===== src/rtl/hwy_req_arbiter.sv =====
// hwy_req_arbiter
//   Front end of the highway light controller. Synchronises and debounces the
//   raw secondary-road sensor and pedestrian button, latches each debounced
//   rising edge as a pending request, and offers at most one request at a time
//   on S/P. When both are pending, the source that was not served last wins.
//   After every serve, the highway green is held for GAP_TICKS ticks.
//
// Ports
//   Clock, Resetn      clock, asynchronous active-low reset
//   Tick               one-cycle timebase enable for all counters
//   SensorRaw, PedRaw  raw asynchronous inputs
//   Grant              controller pulse: the offered request has been served
//   S, P               one-hot request outputs (registered)
//   Q                  last served source: 1 = secondary, 0 = pedestrian
//   PendS, PendP       latched requests that have not been served yet
//   Err                sticky SERVE timeout flag
//
// Build option
//   HWY_ARB_TIMEOUT_EN  abandons a request after TIMEOUT_TICKS ticks in SERVE
//                       without a Grant. When the macro is undefined, no timeout
//                       counter is built and Err is tied to 0.
module hwy_req_arbiter #(
    parameter int DB_TICKS      = 4,
    parameter int GAP_TICKS     = 8,
    parameter int TIMEOUT_TICKS = 200
) (
    input  logic Clock,
    input  logic Resetn,
    input  logic Tick,
    input  logic SensorRaw,
    input  logic PedRaw,
    input  logic Grant,
    output logic S,
    output logic P,
    output logic Q,
    output logic PendS,
    output logic PendP,
    output logic Err
);
    localparam logic [1:0] IDLE  = 2'd0;
    localparam logic [1:0] SERVE = 2'd1;
    localparam logic [1:0] GAP   = 2'd2;

    localparam logic [3:0] DB_MAX  = 4'(DB_TICKS);
    localparam logic [7:0] GAP_MAX = 8'(GAP_TICKS);

    // Bit 0 is the secondary sensor and bit 1 is the pedestrian button.
    logic [1:0]      raw, sync1, sync2, deb, deb_prev, rise;
    logic [1:0][3:0] db_cnt;

    logic [1:0] state;
    logic       win_s;    // current winner: 1 = secondary, 0 = pedestrian
    logic [7:0] gap_cnt;
    logic       serve_done, timeout, leave;

    assign raw  = {PedRaw, SensorRaw};
    assign rise = deb & ~deb_prev;

    // The counter only runs while the synced input disagrees with the
    // debounced level. It saturates at DB_MAX. The flip on the following clock
    // makes the two levels equal again, and that clears the counter.
    always_ff @(posedge Clock or negedge Resetn) begin
        if (!Resetn) begin
            sync1    <= '0;
            sync2    <= '0;
            deb      <= '0;
            deb_prev <= '0;
            db_cnt   <= '0;
        end else begin
            sync1    <= raw;
            sync2    <= sync1;
            deb_prev <= deb;
            for (int i = 0; i < 2; i++) begin
                if (sync2[i] == deb[i])
                    db_cnt[i] <= '0;
                else if (db_cnt[i] == DB_MAX)
                    deb[i] <= sync2[i];
                else if (Tick)
                    db_cnt[i] <= db_cnt[i] + 4'd1;
            end
        end
    end

    assign serve_done = (state == SERVE) && Grant;
    assign leave      = serve_done || timeout;

`ifdef HWY_ARB_TIMEOUT_EN
    localparam logic [7:0] TO_MAX = 8'(TIMEOUT_TICKS);
    logic [7:0] to_cnt;

    // A Grant on the same cycle as the timeout takes priority, so it counts as a normal serve.
    assign timeout = (state == SERVE) && !Grant && (to_cnt == TO_MAX);

    always_ff @(posedge Clock or negedge Resetn) begin
        if (!Resetn) begin
            to_cnt <= '0;
            Err    <= 1'b0;
        end else begin
            if (state != SERVE)
                to_cnt <= '0;
            else if (Tick && to_cnt != TO_MAX)
                to_cnt <= to_cnt + 8'd1;
            if (timeout)
                Err <= 1'b1;
        end
    end
`else
    assign timeout = 1'b0;
    assign Err     = 1'b0;
`endif

    // A new edge takes priority over a clear in the same cycle, so the request is not lost.
    always_ff @(posedge Clock or negedge Resetn) begin
        if (!Resetn) begin
            PendS <= 1'b0;
            PendP <= 1'b0;
        end else begin
            PendS <= rise[0] | (PendS & ~(leave &  win_s));
            PendP <= rise[1] | (PendP & ~(leave & ~win_s));
        end
    end

    always_ff @(posedge Clock or negedge Resetn) begin
        if (!Resetn) begin
            state   <= IDLE;
            win_s   <= 1'b0;
            S       <= 1'b0;
            P       <= 1'b0;
            Q       <= 1'b1;
            gap_cnt <= '0;
        end else begin
            case (state)
                IDLE: begin
                    if (PendS || PendP) begin
                        // On a tie, the source that was not served last wins.
                        win_s <= PendS & (~PendP | ~Q);
                        S     <= PendS & (~PendP | ~Q);
                        P     <= PendP & (~PendS |  Q);
                        state <= SERVE;
                    end
                end
                SERVE: begin
                    if (leave) begin
                        S       <= 1'b0;
                        P       <= 1'b0;
                        gap_cnt <= '0;
                        state   <= GAP;
                        if (serve_done)
                            Q <= win_s;
                    end
                end
                GAP: begin
                    if (gap_cnt == GAP_MAX)
                        state <= IDLE;
                    else if (Tick)
                        gap_cnt <= gap_cnt + 8'd1;
                end
                default: state <= IDLE;
            endcase
        end
    end
endmodule


===== config.mk =====
export PLATFORM = asap7
export DESIGN_NAME = hwy_req_arbiter
export DESIGN_NICKNAME = d
export VERILOG_FILES = /design/src/rtl/hwy_req_arbiter.sv
export SDC_FILE = /design/constraint.sdc
export NUM_CORES = 1
export LEC_CHECK = 0
export BUFFER_PORTS_ARGS = -buffer_cell BUFx4_ASAP7_75t_R
export CORE_UTILIZATION = 64
export CORNER = TC
export CTS_BUF_LIST = BUFx16f_ASAP7_75t_R
export CTS_CLUSTER_SIZE = 14
export DETAILED_ROUTE_END_ITERATION = 10
export PLACE_DENSITY = 0.85
export SLEW_MARGIN = 40
export SYNTH_ARGS = -nofsm -noshare
export SYNTH_HDL_FRONTEND = slang
export SYNTH_SLANG_ARGS = --single-unit

===== constraint.sdc =====
# times in ps, capacitances in fF
create_clock -name Clock -period 630 [get_ports Clock]
set_input_delay 126 -clock Clock [delete_from_list [all_inputs] [get_ports Clock]]
set_output_delay 126 -clock Clock [all_outputs]
set_load 2 [all_outputs]

# Word-level counts from Yosys, hierarchy flattened
# Cells that the tools add are included.
[totals]
reg_bits = 32
in_bits = 6
[op_classes]
add_sub_neg = 3
bitwise_logic = 20
n_reduce_logical = 16
n_mux = 19
n_eq_ne = 14
[ops]
columns = ["operator", "count"]
rows = [
  ["$mux 4", 6],
  ["$mux 8", 3],
  ["$pmux 8 s2", 1],
  ["$ne 2x2->1 const B", 7],
  ["$reduce_and 2->1", 6],
  ["$add 4x1->4 const B", 2],
  ["$add 8x1->8 const B", 1],
  ["$eq 4x3->1 const B", 2],
  ["$eq 8x4->1 const B", 1],
  ["$not 1->1", 8],
  ["$reduce_bool 2->1", 4],
  ["$and 1x1->1", 6],
  ["$mux 2", 3],
  ["$pmux 2 s3", 1],
  ["$reduce_and 3->1", 2],
  ["$or 1x1->1", 4],
  ["$pmux 1 s2", 2],
  ["$reduce_and 4->1", 1],
  ["$mux 1", 3],
  ["$and 2x2->2", 1],
  ["$eq 1x1->1", 2],
  ["$eq 2x1->1 const B", 1],
  ["$eq 2x2->1 const B", 1],
  ["$logic_not 2->1", 1],
  ["other kinds (3)", 3],
]

# Longest topological paths before layout
# Gate-level depths: netlist (run 1).
[logic_depth]
ltp_word = 6
ltp_mapped = 5
ltp_nobuf = 4

# Worst setup path before layout (run 1)
# No wires, ideal clock.
[synth_timing]
path_kind = "input to register"
from = "input port Tick"
to = "register gap_cnt[7]"
n_path_buf = 1
slack_ps = 350.9
setup_time_ps = 8.4
required_time_ps = 621.6
arrival_time_ps = 270.7
cell_stages = 5
cell_sequence = "BUFx12f > INVx8 > OR3x2 > OR5x1 > AO21x2"
[synth_via]
elab_chain_len = 2
[synth_rtl]
columns = ["element", "line_no", "rtl"]
rows = [
  ["start: declaration", "29", "input logic Tick,"],
  ["$ne 2x2->1 (no source line)", "n/a", ""],
  ["$reduce_and 4->1 (no source line)", "n/a", ""],
  ["end signal: assignment", "156", "gap_cnt <= gap_cnt + 8'd1;"],
  ["end: declaration", "53", "logic [7:0] gap_cnt;"],
]
# Every way passes these cells.
# A chain may end at the register's enable or synchronous reset.

# Worst setup path in the final report (run 1)
[layout_timing]
from = "register PendP"
to = "output port PendP"
[layout_lines]
columns = ["element", "line_no", "rtl"]
rows = [
  ["start: declaration", "37", "output logic PendP,"],
  ["start signal: assignment", "119", "PendP <= rise[1] | (PendP & ~(leave & ~win_s));"],
]
# No word-level cell between the ends.

==> flow_metrics.tcl, run 1 <==
set metrics [dict create \
    synth_top_cell_by_area "DFFASRHQNx1" \
    ys_top_cells_by_count "DFFASRHQNx1, INVx1, AND3x1" \
    finalWirelength_um 373 \
    crit_fanout 4 \
    p_sw_share_pct 34.6 \
    slowest_delay_ps 74 \
    clockPowerShare_pct 30.9 \
    crit_buf_inv 2 \
    pwr-share-comb_pct 30.1 \
    cts_root_buffer "BUFx16f" \
    worst_r2r_path_depth 4 \
    power.density_nw_per_um2 9280 \
    numCtsBuffers 5 \
    netlist.area_leader.share_pct 52.3 \
    synth_compound_area_share_pct 13.4 \
    p_int_mw 0.169 \
    vias 1459 \
    hp-start "sync1[1]" \
    io_pins 12 \
    post_drt_wl_per_cell_um 1.59 \
    top_layer "M5" \
    grt_pass1_wl_um 653 \
    overflow 0 \
    p_leak_nw 18.6 \
    ys_seq_area_share_pct 52.3 \
    path_class "register to primary output" \
    cts_max_path_buffers 2 \
    m3_length_um 215 \
    design.die.area_um2 64.4 \
    grt_pass1_vias 1413 \
    holdWs_ps 48.6 \
    yosys.area_share.xor_xnor_pct 2.76 \
    synth_comb_area_leader "simple AND/OR/NAND/NOR gates" \
    clk_latency_ps 39 \
    synthAdderAreaFrac_pct 0 \
    clock_skew_ps 2.14 \
    grt_max_degree 33 \
    die_w_um 8.02 \
    fmax_ghz 3.56 \
    setup_viol 0 \
    finalMaxSlewViolations 0 \
    synth_warnings 1 \
    endpoint_kind "primary output" \
    area_delta_synth_final_pct 20.1 \
    route.detailed.drc 0 \
    maxCapViolations 0 \
    finalHoldViolCount 0 \
    die_y_um 8.02 \
    drtAntennaViolNets 0 \
    power_switching_mw 0.0896 \
    nNetsFinal 196 \
    antenna_cells 0 \
    syn-cell-area_um2 23.2 \
    rsz0062_at_grt "no" \
    core_um2 35.6 \
    holdPathStages 1 \
    place.gp.congestion 0.536 \
    synthMostInstantiatedCell "DFFASRHQNx1" \
    hold_buffers 0 \
    syn_area_per_cell_um2 0.157 \
    drtIter0Drc 19 \
    cp_top_family "flip-flops" \
    htree_levels 2 \
    viasPerCell 6.24 \
    finalCriticalPeriod_ps 281 \
    ys_ff_latch 32 \
    cts.clk_slew.worst_paths_ps 9 \
    syn_inst 148 \
    timing.critical_path.from "PendP" \
    cts_resized 0 \
    wl_m2_um 118 \
    ir_drop_mv 3.02 \
    cts_sinks 32 \
    outcome "finished, final reports clean" \
    postCtsSetupBuffers 0 \
    timing.rr.start "state[1]" \
    hpwl_um 283 \
    postSynth.asyncResetShare_pct 100 \
    regArea_um2 12.1 \
    layout-drive-gt1-share_pct 22.6 \
    io_buffers 10 \
    cp_cell_sequence "INVx1, BUFx4" \
    worstHoldPathType "register to register" \
    required_ps 504 \
    tns_ps 0 \
    min_period_over_period_pct 44.6 \
    synthTopCellsByArea "DFFASRHQNx1, AND3x1, OA21x2" \
    fill_cells 157 \
    path_depth 2 \
    wl_m4_um 30 \
    relSlewSlack_pct 75.0 \
    arrival_ps 155 \
    synthSimpleGateAreaFrac_pct 23.7 \
    first_pass_iters 3 \
    startpoint_type "register" \
    initial_core_util_pct 65.2 \
    fp-row-count 22 \
    tightest_slew_ps 80.1 \
    cts_tree "done" \
    multi_input_area_um2 9.24 \
    seqPwrFrac_pct 38.9 \
    cp_slowest_cell "DFFASRHQNx1" \
    track_usage_pct 7.92 \
    synth_ff_type "DFFASRHQNx1" \
    yosysUniqueCellTypes 36 \
]
[layer usage]
metal	track usage [%]	vias up
M1	-	546
M2	16.0	815
M3	17.5	83
M4	2.39	15
M5	2.64	0
M6	0	0
M7	0	-
[layout make-up]
type | instances | share of cell area, %
clock buffers | 5 | 5.75
clock inverters | 2 | 0.366
inverters | 21 | 3.77
multi-input cells | 87 | 33.2
flip-flops and latches | 32 | 43.5
well taps | 44 | 4.60
tie cells | 33 | 5.18
repair buffers | 10 | 3.66
[kinds of logic (layout without fill, tap and decap cells)]
group	count (synthesis)	in the layout
buf+inv	27	38
simple gates	57	57
flops	32	32
compound gates	26	26
xor+xnor	4	4
other cells	2	33
[worst reg2reg max path, delay by kind of cell, from the launching register on]
family | cells | stage delay (ps)
AND/OR/NAND/NOR | 2 | 88
flip-flops | 1 | 77
AO/OA/AOI/OAI | 1 | 56
buffers and inverters | 1 | 23
[registers in the layout, indices dropped and copies added (netlist names)]
signal / cells
S: 1
PendS: 1
db_cnt: 8
deb: 2
deb_prev: 2
win_s: 1
P: 1
gap_cnt: 8
state: 2
sync2: 2
PendP: 1
Q: 1
sync1: 2
[path summary, 6_finish.rpt]
| path | to | slack, ps |
|---|---|---|
| worst max register to register | gap_cnt[1] | 381 |
| worst min-delay path | sync2[1] | 49 |
| worst min register to register | sync2[1] | 49 |
| min in group asynchronous | gap_cnt[3] | 100 |
| max in group asynchronous | Q | 482 |
| worst max-delay path | PendP | 349 |
[cell usage in the layout (no fill, tap or decap), types with 2 or more instances in the layout]
| cell | Yosys | routed |
|---|---|---|
| AND3x1 | 13 | 13 |
| AND2x2 | 3 | 3 |
| OA21x2 | 8 | 8 |
| AOI22x1 | 2 | 2 |
| INVx2 | 2 | 3 |
| OR5x1 | 2 | 2 |
| AOI21x1 | 2 | 2 |
| OR3x1 | 8 | 8 |
| BUFx4 | 0 | 10 |
| DFFASRHQNx1 | 32 | 32 |
| XOR2x2 | 4 | 4 |
| NOR2x1 | 8 | 8 |
| NAND2x1 | 9 | 9 |
| OR2x2 | 2 | 2 |
| INVx1 | 18 | 19 |
| AND4x1 | 3 | 3 |
| OAI21x1 | 7 | 7 |
| TIEHIx1 | 1 | 32 |
| AO21x1 | 2 | 2 |
| OR4x1 | 3 | 3 |
| BUFx16f | 0 | 5 |
[per-stage QoR]
| step | area [um2] | instances | total power, mW | setup WS, ps | util, % |
|---|---|---|---|---|---|
| after floorplan | 24.6 | 179 | 0.164 | 351 | - |
| after global routing | 27.9 | 234 | 0.267 | 346 | 78.3 |
| after global placement | 26.2 | 227 | 0.176 | 329 | 73.5 |
| after CTS | 27.9 | 234 | 0.259 | 349 | 78.3 |
| final | 27.9 | 234 | 0.259 | 349 | 78.3 |
| after detailed placement | 26.2 | 227 | 0.179 | 326 | 73.5 |
[power groups by stage]
stage | clock (mW) | sequential (mW) | combinational (mW)
5_1_grt | 0.0831 | 0.103 | 0.0816
3_5_place_dp | 0 | 0.101 | 0.0773
3_3_place_gp | 0 | 0.101 | 0.0755
6_report | 0.0801 | 0.101 | 0.0779
4_1_cts | 0.0806 | 0.101 | 0.0776
2_1_floorplan | 0 | 0.0933 | 0.0712
Note: power is estimated with default switching activity, not from simulation.
==> inputs of run 2 (changes only) <==
--- a/config.mk
+++ b/config.mk
@@ -5,13 +5,14 @@
 export SDC_FILE = /design/constraint.sdc
 export NUM_CORES = 1
 export LEC_CHECK = 0
+export ABC_AREA = 1
 export BUFFER_PORTS_ARGS = -buffer_cell BUFx4_ASAP7_75t_R
-export CORE_UTILIZATION = 64
+export CORE_UTILIZATION = 54
 export CORNER = TC
 export CTS_BUF_LIST = BUFx16f_ASAP7_75t_R
 export CTS_CLUSTER_SIZE = 14
 export DETAILED_ROUTE_END_ITERATION = 10
-export PLACE_DENSITY = 0.85
+export PLACE_DENSITY = 0.77
 export SLEW_MARGIN = 40
 export SYNTH_ARGS = -nofsm -noshare
 export SYNTH_HDL_FRONTEND = slang
==> constraint.sdc (replaced) <==
# times in ps, capacitances in fF
create_clock -name Clock -period 255 [get_ports Clock]
set_input_delay 51 -clock Clock [delete_from_list [all_inputs] [get_ports Clock]]
set_output_delay 51 -clock Clock [all_outputs]
set_load 2 [all_outputs]
==> flow_metrics.tcl, run 2 <==
set metrics [dict create \
    postCtsSetupBuffers 0 \
    core_um2 47.0 \
    syn_inst 190 \
    hpwl_um 289 \
    numCtsBuffers 5 \
    synth_top_cell_by_area "DFFASRHQNx1" \
    tightest_slew_ps 81.7 \
    track_usage_pct 7.00 \
    initial_core_util_pct 56.5 \
    clock_skew_ps 2.00 \
    fill_cells 261 \
    netlist.area_leader.share_pct 45.6 \
    finalMaxSlewViolations 0 \
    finalWirelength_um 381 \
    worstHoldPathType "input port to register" \
    maxCapViolations 0 \
    design.die.area_um2 81.3 \
    nNetsFinal 252 \
    route.detailed.drc 0 \
    grt_pass1_wl_um 712 \
    area_delta_synth_final_pct 23.5 \
    outcome "finished, final reports clean" \
    synth_warnings 1 \
    wl_m2_um 156 \
    top_regs "db_cnt: 8 flops, gap_cnt: 8 flops" \
    htree_levels 2 \
    cts_root_buffer "BUFx16f" \
    synthTopCellsByArea "DFFASRHQNx1, NAND2x1, NOR2x1" \
    overflow 0 \
    clk_latency_ps 39 \
    tns_ps 0 \
    postSynth.asyncResetShare_pct 100 \
    finalHoldViolCount 0 \
    syn-cell-area_um2 26.6 \
    wl_m4_um 24 \
    ys_top_cells_by_count "NAND2x1, DFFASRHQNx1, INVx1" \
    layout_setup_ws_ps 14.4 \
    antenna_cells 0 \
    die_w_um 9.02 \
    synthMostInstantiatedCell "NAND2x1" \
    required_ps 275 \
    crit_fanout 6 \
    grt_pass1_vias 1651 \
    arrival_ps 260 \
    final_common_cell "NAND2x1" \
    finalCriticalPeriod_ps 241 \
    startpoint_type "register" \
    cts_max_path_buffers 2 \
    layout-drive-gt1-share_pct 24.3 \
    path_class "register to register" \
    pre_cts_slack_ps 13.3 \
    grt_max_degree 33 \
    viasPerCell 5.57 \
    vias 1654 \
    die_y_um 9.02 \
    place.gp.congestion 0.545 \
    layout_common_cells "NAND2x1, DFFASRHQNx1, TIEHIx1" \
    rsz0062_at_grt "no" \
    io_pins 12 \
    relSlewSlack_pct 74.5 \
    syn_area_per_cell_um2 0.140 \
    total_power_mw 0.672 \
    cts_tree "done" \
    fmax_ghz 4.16 \
    setup_viol 0 \
    io_buffers 10 \
    ys_ff_latch 32 \
    hold_buffers 0 \
    cts_sinks 32 \
    cts_resized 0 \
    power.density_nw_per_um2 20500 \
    first_pass_iters 3 \
    endpoint_kind "register" \
    cts.clk_slew.worst_paths_ps 10 \
    m3_length_um 187 \
    ys_seq_area_share_pct 45.6 \
    drtAntennaViolNets 0 \
    min_period_over_period_pct 94.3 \
    post_drt_wl_per_cell_um 1.28 \
    drtIter0Drc 16 \
    p_leak_nw 24.1 \
    synth_ff_type "DFFASRHQNx1" \
    yosysUniqueCellTypes 26 \
    fp-row-count 25 \
    ir_drop_mv 6.03 \
]
==> run 2: worst paths after layout <==
kind / start / endpoint / slack (ps) / cells after the start
worst min register to register: sync1[1] / sync2[1] / 47 / 1
min in group asynchronous: Resetn / gap_cnt[1] / 26 / 1
worst max-delay path: gap_cnt[3] / gap_cnt[6] / 14 / 7
worst min-delay path: SensorRaw / sync1[0] / 21 / 1
max in group asynchronous: Resetn / Q / 182 / 1
worst max register to register: gap_cnt[3] / gap_cnt[6] / 14 / 7
==> run 2: cell families after synthesis <==
logic type | Yosys count | synth area share, %
simple gates | 78 | 27.2
other cells | 2 | 0.329
xor+xnor | 6 | 3.62
buf+inv | 31 | 6.42
flops | 32 | 45.6
compound gates | 41 | 16.8
==> run 2: critical path, stage by stage, from the launching register on <==
cell         delay, ps
DFFASRHQNx1         79
INVx1               29
NAND2x1             14
NOR2x1              13
AOI21x1             13
OAI21x1             38
NAND2x1             17
NAND2x1             16
==> run 2: final cells by class <==
type,count,area [um2],share of cell area [%]
inverters,28,1.34,4.09
clock buffers,5,1.60,4.88
clock inverters,3,0.219,0.666
multi-input cells,125,12.7,38.5
well taps,50,1.46,4.44
repair buffers,21,1.98,6.04
flip-flops and latches,32,12.1,36.9
tie cells,33,1.44,4.40
==> run 2: power breakdown <==
group | switching, mW | internal (mW) | leakage (nW)
Clock | 0.0679 | 0.139 | 2.79
Combinational | 0.144 | 0.110 | 16.1
Sequential | 0.0364 | 0.175 | 5.12
==> run 2: through the flow <==
| stage | hold WS (ps) | cell area, um2 | util [%] | std cells |
|---|---|---|---|---|
| after floorplan | 24.3 | 27.9 | - | 221 |
| after global placement | 47.0 | 31.0 | 66.0 | 289 |
| after detailed placement | 47.4 | 31.0 | 66.0 | 289 |
| after CTS | 20.8 | 32.8 | 69.8 | 297 |
| after global routing | 18.3 | 32.8 | 69.8 | 297 |
| final | 20.9 | 32.8 | 69.8 | 297 |
==> run 2: routing by layer <==
metal  global-route usage [%]  vias to the layer above  share of wire, %
M2                       16.9                      914                41
M1                          -                      670                 -
M6                          0                        0                 0
M3                       13.0                       59                49
M5                       2.62                        0               3.1
M4                       2.03                       11               6.3
M7                          0                        -                 0
==> inputs of run 3 (changes only) <==
--- a/config.mk
+++ b/config.mk
@@ -5,7 +5,6 @@
 export SDC_FILE = /design/constraint.sdc
 export NUM_CORES = 1
 export LEC_CHECK = 0
-export ABC_AREA = 1
 export BUFFER_PORTS_ARGS = -buffer_cell BUFx4_ASAP7_75t_R
 export CORE_UTILIZATION = 54
 export CORNER = TC
==> flow_metrics.tcl, run 3 (synthesis results as in run 1) <==
set metrics [dict create \
    die_w_um 8.56 \
    required_ps 276 \
    drtAntennaViolNets 0 \
    path_class "register to register" \
    finalCriticalPeriod_ps 241 \
    holdPathStages 1 \
    arrival_ps 262 \
    p_int_mw 0.430 \
    worst_r2r_path_depth 4 \
    total_power_mw 0.654 \
    worstHoldPathType "input port to register" \
    outcome "finished, final reports clean" \
    area_delta_synth_final_pct 22.9 \
    numCtsBuffers 5 \
    p_sw_share_pct 34.2 \
    finalHoldViolCount 0 \
    layout-drive-gt1-share_pct 25.4 \
    io_buffers 10 \
    hold_buffers 0 \
    grt_pass1_wl_um 625 \
    crit_fanout 6 \
    fin_area_um2 28.5 \
    clock_skew_ps 2.04 \
    cts.clk_slew.worst_paths_ps 10 \
    m3_length_um 194 \
    cts_sinks 32 \
    cts_tree "done" \
    setup_viol 0 \
    design.die.area_um2 73.2 \
    fmax_ghz 4.15 \
    htree_levels 2 \
    finalMaxSlewViolations 0 \
    cp_cell_sequence "OR4x1, NOR2x1, AND5x1, AO21x2" \
    route.detailed.drc 0 \
    viasPerCell 5.84 \
    layout_common_cells "DFFASRHQNx1, TIEHIx1, INVx1" \
    pwr-share-comb_pct 32.8 \
    crit_buf_inv 0 \
    hpwl_um 270 \
    maxCapViolations 0 \
    rsz0062_at_grt "no" \
    clk_latency_ps 39 \
    wl_m2_um 132 \
    finalWirelength_um 355 \
    path_depth 4 \
    relSlewSlack_pct 76.4 \
    seqPwrFrac_pct 36.3 \
    ir_drop_mv 7.60 \
    cp_slowest_cell "DFFASRHQNx1" \
    multi_input_area_um2 9.24 \
    grt_pass1_vias 1444 \
    post_dp_cell_area_um2 26.8 \
    power.density_nw_per_um2 22900 \
    min_period_over_period_pct 94.5 \
    antenna_cells 0 \
    die_y_um 8.56 \
    cts_resized 0 \
    startpoint_type "register" \
    place.gp.congestion 0.501 \
    holdWs_ps 21.2 \
    fp-row-count 23 \
    cts_max_path_buffers 2 \
    first_pass_iters 3 \
    post_drt_wl_per_cell_um 1.46 \
    drtIter0Drc 17 \
    fill_cells 194 \
    endpoint_kind "register" \
    overflow 0 \
    postCtsSetupBuffers 0 \
    cp_top_family "simple AND/OR/NAND/NOR gates" \
    regArea_um2 12.1 \
    clockPowerShare_pct 30.9 \
    initial_core_util_pct 57.7 \
    power_switching_mw 0.223 \
    slowest_delay_ps 79 \
    grt_max_degree 33 \
    core_um2 40.2 \
    tns_ps 0 \
    io_pins 12 \
    tightest_slew_ps 75.5 \
    top_regs "db_cnt: 8 flops, gap_cnt: 8 flops" \
    nNetsFinal 202 \
    wl_m4_um 19 \
    vias 1418 \
    track_usage_pct 6.46 \
    cts_root_buffer "BUFx16f" \
    p_leak_nw 19.6 \
]
-- run 3: metal layers --
layer	GRT usage [%]	vias up	share of wire, %
M6	0	0	0
M5	2.12	0	2.3
M7	0	-	0
M3	13.7	54	55
M2	13.5	793	37
M4	2.03	12	5.4
M1	-	559	-
-- run 3: worst paths after layout --
check                      startpoint    endpoint  slack (ps)
min in group asynchronous      Resetn       win_s          27
max                        gap_cnt[1]  gap_cnt[7]          14
max reg2reg                gap_cnt[1]  gap_cnt[7]          14
max in group asynchronous      Resetn           Q         188
min                            PedRaw    sync1[1]          21
min reg2reg                  sync1[0]    sync2[0]          48
-- run 3: worst reg2reg max path, stage delays in order (launching register included) --
cell         delay, ps
DFFASRHQNx1         79
OR4x1               59
NOR2x1              25
AND5x1              44
AO21x2              18
-- run 3: cell type report --
| class | count | area share (%) |
|---|---|---|
| clock inverter | 3 | 0.613 |
| sequential | 32 | 42.5 |
| tie | 33 | 5.06 |
| multi-input combinational | 87 | 32.4 |
| tap | 46 | 4.70 |
| inverter | 21 | 3.68 |
| clock buffer | 5 | 5.62 |
| timing repair buffer | 16 | 5.42 |
-- run 3: power by group through the flow --
stage / clock [mW] / combinational, mW / sequential, mW
6_report: 0.202 / 0.215 / 0.237
2_1_floorplan: 0 / 0.176 / 0.230
4_1_cts: 0.204 / 0.216 / 0.237
3_5_place_dp: 0 / 0.215 / 0.239
3_3_place_gp: 0 / 0.211 / 0.237
5_1_grt: 0.210 / 0.226 / 0.240
-- run 3: metrics by stage --
step / util, % / worst slack, ps / std cells
finish: 70.9 / 13.9 / 243
global route: 70.9 / 8.29 / 243
CTS: 70.9 / 15.3 / 243
detailed placement: 66.5 / 16.9 / 235
global placement: 66.5 / 21.1 / 235
floorplan: - / 25.8 / 179
